**config.mk**
```make
export PLATFORM = ihp-sg13g2
export DESIGN_NAME = divider_client
export DESIGN_NICKNAME = d
export VERILOG_FILES = /design/src/rtl/divider_client.sv
export SDC_FILE = /design/constraint.sdc
export NUM_CORES = 1
export LEC_CHECK = 0
export ABC_AREA = 1
export BUFFER_PORTS_ARGS = -buffer_cell sg13g2_buf_2
export CAP_MARGIN = 30
export CORE_ASPECT_RATIO = 0.8
export CORE_MARGIN = 25
export CORE_UTILIZATION = 25
export DETAILED_ROUTE_END_ITERATION = 10
export GPL_TIMING_DRIVEN = 1
export PLACE_DENSITY = 0.4
export SYNTH_ARGS = -nofsm -noshare
export SYNTH_HDL_FRONTEND = slang
export SYNTH_SLANG_ARGS = --single-unit
```
**constraint.sdc**
```tcl
create_clock -name clock -period 15.4 [get_ports clock]
set_input_delay 2.31 -clock clock [delete_from_list [all_inputs] [get_ports clock]]
set_output_delay 2.31 -clock clock [all_outputs]
set_load 0.03 [all_outputs]
```
**src/rtl/divider_client.sv**
```systemverilog
// Valid/ready front end for a fixed-latency pipelined divider: tracks each operation
// through the divider with a valid/tag shift register and buffers results in a FIFO.
module divider_client #(
   parameter int DATA_WIDTH = 33,
   parameter int LATENCY    = 8,
   parameter int FIFO_DEPTH = 8,
   parameter int TAG_WIDTH  = 4
) (
   input  logic                  clock,
   input  logic                  reset,
   input  logic                  in_valid,
   output logic                  in_ready,
   input  logic [DATA_WIDTH-1:0] in_numer,
   input  logic [DATA_WIDTH-1:0] in_denom,
   input  logic [TAG_WIDTH-1:0]  in_tag,
   output logic [DATA_WIDTH-1:0] div_numer,
   output logic [DATA_WIDTH-1:0] div_denom,
   input  logic [DATA_WIDTH-1:0] div_quotient,
   input  logic [DATA_WIDTH-1:0] div_remain,
   output logic                  out_valid,
   input  logic                  out_ready,
   output logic [DATA_WIDTH-1:0] out_quotient,
   output logic [DATA_WIDTH-1:0] out_remain,
   output logic [TAG_WIDTH-1:0]  out_tag
);
   localparam int CW = $clog2(FIFO_DEPTH + 1);
   localparam int PW = (FIFO_DEPTH > 1) ? $clog2(FIFO_DEPTH) : 1;
   localparam logic [CW-1:0] DEPTH = CW'(FIFO_DEPTH);
   localparam logic [PW-1:0] LAST  = PW'(FIFO_DEPTH - 1);

   logic [LATENCY-1:0]                vld;
   logic [LATENCY-1:0][TAG_WIDTH-1:0] tag;
   logic [CW-1:0]                     outstanding;
   logic [CW-1:0]                     count;
   logic [PW-1:0]                     rd_ptr;
   logic [PW-1:0]                     wr_ptr;
   logic [DATA_WIDTH-1:0]             q_mem [FIFO_DEPTH];
   logic [DATA_WIDTH-1:0]             r_mem [FIFO_DEPTH];
   logic [TAG_WIDTH-1:0]              t_mem [FIFO_DEPTH];
   logic                              accept;
   logic                              pop;
   logic                              wr;

   function automatic logic [PW-1:0] ptr_next(input logic [PW-1:0] p);
      return (p == LAST) ? '0 : p + 1'b1;
   endfunction

   // The divider samples every edge; only accepted cycles are tracked.
   assign div_numer    = in_numer;
   assign div_denom    = in_denom;

   assign in_ready     = !reset && (outstanding < DEPTH);
   assign accept       = in_valid && in_ready;
   assign out_valid    = (count != '0);
   assign pop          = out_valid && out_ready;
   assign wr           = vld[0];
   assign out_quotient = q_mem[rd_ptr];
   assign out_remain   = r_mem[rd_ptr];
   assign out_tag      = t_mem[rd_ptr];

   always_ff @(posedge clock or posedge reset) begin
      if (reset) begin
         vld <= '0;
         tag <= '0;
      end else begin
         for (int i = 0; i < LATENCY - 1; i++) begin
            vld[i] <= vld[i+1];
            tag[i] <= tag[i+1];
         end
         vld[LATENCY-1] <= accept;
         tag[LATENCY-1] <= in_tag;
      end
   end

   // Credits are taken at accept, so every in-flight result already owns a FIFO slot.
   always_ff @(posedge clock or posedge reset) begin
      if (reset) begin
         outstanding <= '0;
      end else if (accept && !pop) begin
         outstanding <= outstanding + 1'b1;
      end else if (!accept && pop) begin
         outstanding <= outstanding - 1'b1;
      end
   end

   always_ff @(posedge clock or posedge reset) begin
      if (reset) begin
         rd_ptr <= '0;
         wr_ptr <= '0;
         count  <= '0;
         for (int i = 0; i < FIFO_DEPTH; i++) begin
            q_mem[i] <= '0;
            r_mem[i] <= '0;
            t_mem[i] <= '0;
         end
      end else begin
         if (wr) begin
            q_mem[wr_ptr] <= div_quotient;
            r_mem[wr_ptr] <= div_remain;
            t_mem[wr_ptr] <= tag[0];
            wr_ptr        <= ptr_next(wr_ptr);
         end
         if (pop) rd_ptr <= ptr_next(rd_ptr);
         if (wr && !pop)      count <= count + 1'b1;
         else if (!wr && pop) count <= count - 1'b1;
      end
   end
endmodule
```
==> metrics.cfg, run 1 <==
[floorplan]
die_area_um2 = 247000
dieWidth_um = 550
core_region_area_um2 = 198000
die_h_um = 450
start_util_pct = 25.2
rows = 105
tap_cells = 0
ios = 278

[sta]
final_max_slew_viol_count = 0
rsz0062_at_grt = false
finalWorstSetupSlack_ps = 10330
min_period_over_period_pct = 32.9
slew_headroom_pct = 63.0
final.setup.tns_ps = 0
finClkSkew_ps = 10.6
layout_min_cycle_time_ps = 5070
fmax_mhz = 197
finalSetupViolCount = 0
finalHoldViolations = 0
drv_fanout = 1
worst_pin_slew_ps = 927

[worst_setup_path]
endpoint_kind = primary output
critPathBufInv = 7
cpMostUsedCell = buf_1
crit_required_ps = 13090
path_delay_family = buffers and inverters
cp_cell_sequence = buf_1, nand2_1, inv_2, buf_1, buf_1, buf_1, buf_1, a21o_1, a221oi_1, a21oi_1, buf_2
crit_path_max_incr_delay_ps = 430
crit_type = flip-flop to primary output
ff2ff_setup_slack_ps = 12930
arrival_ps = 2760
start_kind = flip-flop
crit_path_max_fanout = 8
slowest_stage = nand2_1

[hold_path]
hold_path_class = flip-flop to flip-flop

[route]
detail-route-antenna-nets = 0
wirelength_metal2_mm = 57.8
dr.pass1.iters = 5
routed_via_density = 6.60
wl_metal4_um = 691
wl_mm = 117
drcViolationCount = 0
route.metal3.wl_mm = 58.8
drtIter0Drc = 788
vias = 20900
routedWlPerCell_um = 37.1

[synthesis]
ys_warn_count = 1
netlist_area_um2 = 50000
synth_area_per_cell_um2 = 17.8
synthCells = 2811
synth_ff_type = dfrbpq_1
ys_types = 30
synth-seq-area-share_pct = 60.2
synth-seq-cells = 614
syn_nets = 2951

[clock_tree]
cts_max_path_buffers = 3
hold_buffers = 0
cts_buffers = 94
root_buffer = buf_16
htreeDepth = 4
clk_latency_ps = 340
postCtsSetupBuffers = 0
postCtsResizedCells = 0
clk_pin_slew_worst_paths_ps = 20
cts_tree = built
cts_sinks = 614

[pwr]
power_leakage_nw = 9220
peakVddDrop_v = 0.00273
powerDensity_nw_per_um2 = 114

[placement]
port_buffers = 145
placed_cells = 3064
hpwl_mm = 88.8
place_area_um2 = 51200
place_ws_ps = 10520
gp_congestion = 0.479

[finish]
final_layout_size_suffix_gt1_share_pct = 8.10
final_area_um2 = 55600
utilization_pct = 28.0
layoutNonFillerInstCount = 3162
design.final.nets = 3300
multiInputGateArea_um2 = 16000
syn_to_final_growth_pct = 11.2
fillers = 13300
diodes = 0
seq_area_um2 = 30100

[global_routing]
grt_max_degree = 17
grt_pass1_vias = 22600
antenna_found_initial = 2
grt_pass1_wl_mm = 174
grt_overflow = 0
grt_usage_pct = 6.05

[status]
violations = max-fanout violations
status = complete, but fails checks

[flow_run]
drv_cap = 0

-- cells in the mapped netlist, types with 5 or more instances --
cell	count	area [um2]
a21o_1	18	229
a21oi_1	182	1650
a221oi_1	102	1480
a22oi_1	80	868
buf_1	104	755
buf_2	103	934
buf_4	71	1030
buf_8	11	259
dfrbpq_1	614	30100
inv_1	165	898
mux2_1	50	907
nand2_1	535	3880
nand2b_1	54	490
nand3_1	33	299
nor2_1	92	668
nor2_2	5	54.4
nor2b_1	9	81.6
o21ai_1	553	5020
xnor2_1	10	145
-- cell type report --
type / count / area share [%]
Sequential cell: 614 / 54.1
Clock buffer: 97 / 7.92
Inverter: 167 / 1.64
Multi-Input combinational cell: 1740 / 28.7
Timing Repair Buffer: 543 / 7.56
Clock inverter: 1 / 0.0131
-- per-layer routing --
metal,GRT usage (%),part of all wire (%),up-vias
Metal1,-,-,10700
Metal2,13.1,49,10000
Metal3,11.2,50,122
Metal4,0.0117,0.59,2
Metal5,0,0.018,-
-- registers in the layout, summed over array words and instances, names as in the netlist --
| register | count |
|---|---|
| count | 4 |
| outstanding | 4 |
| q_mem | 264 |
| r_mem | 264 |
| rd_ptr | 3 |
| t_mem | 32 |
| tag | 32 |
| vld | 8 |
| wr_ptr | 3 |
-- layout by cell type (no fill, tap or decap), types with 3 or more instances in the layout --
cell,instances
a21o_1,18
a22oi_1,80
nor2b_1,9
nor3_1,3
inv_1,165
nand2b_1,54
mux2_1,50
nand2_1,535
nor2_2,5
nand3_1,33
dfrbpq_1,614
buf_2,145
buf_16,97
a21oi_1,182
inv_2,3
nor2_1,92
o21ai_1,553
a221oi_1,102
buf_1,398
nand2_2,4
xnor2_1,10
-- through the flow --
stage	power (W)	hold WS [ps]
after detailed placement	0.00499	184
final	0.00634	185
after CTS	0.00641	179
after global placement	0.00496	185
after floorplan	0.00446	184
after global routing	0.00669	182
-- final timing paths --
kind | cells after the start | from | to
worst max-delay path | 11 | rd_ptr[1]$_DFFE_PP0P_ | out_remain[18]
worst min-delay path | 0 | tag[7]$_DFF_PP0_ | tag[3]$_DFF_PP0_
worst max register to register | 8 | vld[0]$_DFF_PP0_ | r_mem[88]$_DFFE_PP0P_
worst min register to register | 0 | tag[7]$_DFF_PP0_ | tag[3]$_DFF_PP0_
max in group asynchronous | 11 | reset | t_mem[27]$_DFFE_PP0P_
min in group asynchronous | 2 | reset | vld[5]$_DFF_PP0_
-- kinds of logic after synthesis --
logic type             count (synthesis)  share of synthesized area [%]
AO/OA/AOI/OAI                        937                           18.6
XOR/XNOR                              12                          0.348
buffers and inverters                457                           7.88
flip-flops                           614                           60.2
multiplexers                          50                           1.82
AND/OR/NAND/NOR                      741                           11.2
-- power breakdown --
| part | switching, W | total [W] | internal [W] |
|---|---|---|---|
| sequential | 0.000221 | 0.00327 | 0.00304 |
| clock | 0.000490 | 0.00141 | 0.000915 |
| combinational | 0.00107 | 0.00166 | 0.000598 |
No activity file was read; power rests on OpenSTA's default activity.
==> inputs of run 2 (changes only) <==
Settings changed: ABC_AREA 1 to 0, PLACE_DENSITY 0.4 to 0.41.
Clock period 15.4 ns to 4.2 ns, I/O delays scaled along.
==> metrics.cfg, run 2 <==
[pwr]
seqPwrFrac_pct = 50.8
p_comb_share_pct = 25.4
power.switching_w = 0.00490
p_int_w = 0.0169
power_leakage_nw = 9430
peakVddDrop_v = 0.00465
totalPowerFinal_w = 0.0218
powerDensity_nw_per_um2 = 397
sw_frac_of_total_pct = 22.4
clkPwrFrac_pct = 23.8

[synthesis]
yosysMostFrequentCell = mux2_1
ys_types = 30
synth_ff_type = dfrbpq_1
synth_common_cells = mux2_1 (631), dfrbpq_1 (614), buf_1 (146), mux4_1 (140), buf_4 (46)
synth_top_area_share_pct = 59.6
synth-seq-cells = 614
ys_warn_count = 1
netlist_area_um2 = 50400
synth_top_area_cell = dfrbpq_1
synthCells = 1702
synth-seq-area-share_pct = 59.6
synth_area_per_cell_um2 = 29.6
syn_nets = 1842
ys_top_cells_by_area = dfrbpq_1 (60%), mux2_1 (23%), mux4_1 (11%)

[placement]
placed_cells = 1838
gp_congestion = 0.482
hpwl_mm = 71.6
port_buffers = 145

[sta]
worst_pin_slew_ps = 1060
layout_min_cycle_time_ps = 2740
finClkSkew_ps = 5.02
fmax_mhz = 364
finalHoldViolations = 0
rsz0062_at_grt = false
finalSetupViolCount = 0
final_max_slew_viol_count = 0
final.setup.tns_ps = 0
slew_headroom_pct = 57.9
drv_fanout = 1
hold_slack_ps = 191
min_period_over_period_pct = 65.3

[clock_tree]
root_buffer = buf_16
cts_sinks = 614
htreeDepth = 4
cts_tree = built
hold_buffers = 0
cts_buffers = 94
postCtsResizedCells = 0
cts_max_path_buffers = 3
clk_pin_slew_worst_paths_ps = 20
clk_latency_ps = 350
postCtsSetupBuffers = 0

[finish]
diodes = 0
multiInputGateArea_um2 = 17400
fillers = 12700
final_cell_mix = mux2_1 (631), dfrbpq_1 (614), buf_1 (227), buf_2 (161), mux4_1 (140)
utilization_pct = 27.7
final_layout_size_suffix_gt1_share_pct = 13.7
syn_to_final_growth_pct = 9.18
final_common_cell = mux2_1
reg_top3 = q_mem: 264 flops, r_mem: 264 flops
design.final.nets = 2074
seq_area_um2 = 30100
layoutNonFillerInstCount = 1936

[global_routing]
grt_pass1_vias = 16900
antenna_found_initial = 0
grt_pass1_wl_mm = 146
grt_max_degree = 17
grt_usage_pct = 5.24
grt_overflow = 0

[floorplan]
ios = 278
tap_cells = 0
rows = 105
die_area_um2 = 249000
die_h_um = 452
start_util_pct = 25.3
core_region_area_um2 = 199000
dieWidth_um = 552

[route]
detail-route-antenna-nets = 0
drcViolationCount = 0
vias = 14300
wl_mm = 101
dr.pass1.iters = 4
routed_via_density = 7.36
routedWlPerCell_um = 52.3
drtIter0Drc = 518

[hold_path]
hold_path_class = flip-flop to flip-flop

[flow_run]
drv_cap = 0

[worst_setup_path]
start_kind = flip-flop
crit_path_max_fanout = 8
crit_type = flip-flop to primary output
arrival_ps = 2110
slowest_stage = buf_1
endpoint_kind = primary output
crit_path_max_incr_delay_ps = 320
cp_cell_sequence = buf_1, buf_2, buf_1, mux4_1, mux2_1, buf_2
crit_required_ps = 3570

[status]
violations = max-fanout violations
status = complete, but fails checks

==> run 2: cell families after synthesis <==
kind of cell / count (synthesis) / synth area share (%)
AOI/OAI and AO/OA: 6 / 0.115
muxes: 771 / 33.3
buffers and inverters: 258 / 5.84
DFF: 614 / 59.6
and+or+nand+nor: 39 / 0.730
xor gates and xnor gates: 14 / 0.403
==> run 2: power groups by stage <==
stage / Sequential [W] / Combinational (W) / Clock (W)
floorplan: 0.0109 / 0.00445 / 0
global placement: 0.0111 / 0.00573 / 0
detailed placement: 0.0112 / 0.00571 / 0
CTS: 0.0111 / 0.00574 / 0.00525
global route: 0.0113 / 0.00604 / 0.00549
finish: 0.0111 / 0.00556 / 0.00519
==> run 2: path summary, 6_finish.rpt <==
path                                            start               endpoint  slack (ps)  cells past startpoint
worst max-delay path            rd_ptr[0]$_DFFE_PP0P_        out_quotient[4]        1460                      6
worst min-delay path                 vld[1]$_DFF_PP0_       vld[0]$_DFF_PP0_         190                      0
worst max register to register       vld[0]$_DFF_PP0_  q_mem[58]$_DFFE_PP0P_        1950                      5
worst min register to register       vld[1]$_DFF_PP0_       vld[0]$_DFF_PP0_         190                      0
max in group asynchronous                       reset  q_mem[48]$_DFFE_PP0P_        2460                      7
min in group asynchronous                       reset  q_mem[29]$_DFFE_PP0P_         700                      3
==> run 2: cell type report <==
cell class	count	area share, %
Multi-Input combinational cell	830	31.6
Timing Repair Buffer	390	5.70
Sequential cell	614	54.6
Clock inverter	1	0.0132
Clock buffer	97	7.99
Inverter	4	0.0494
==> run 2: metrics by stage <==
stage                     instance area (um2)  worst slack [ps]
after floorplan                         50400               739
after global placement                  50700              1750
after detailed placement                50700              1710
after CTS                               55100              1260
after global routing                    55100              1140
final                                   55100              1460
==> run 2: metal layers <==
layer	GRT usage (%)	share of wire (%)	up-vias	routed length [um]
Metal5	0	0.0089	-	9
Metal3	9.88	51	83	52200
Metal4	0.108	0.48	8	490
Metal2	11.0	48	6924	48700
Metal1	-	-	7240	-
==> run 2: worst max-delay path: cells and delay by family, from the launching register on <==
family	cells	cell delay, ps
buffers and inverters	4	1030
muxes	2	430
DFF	1	300
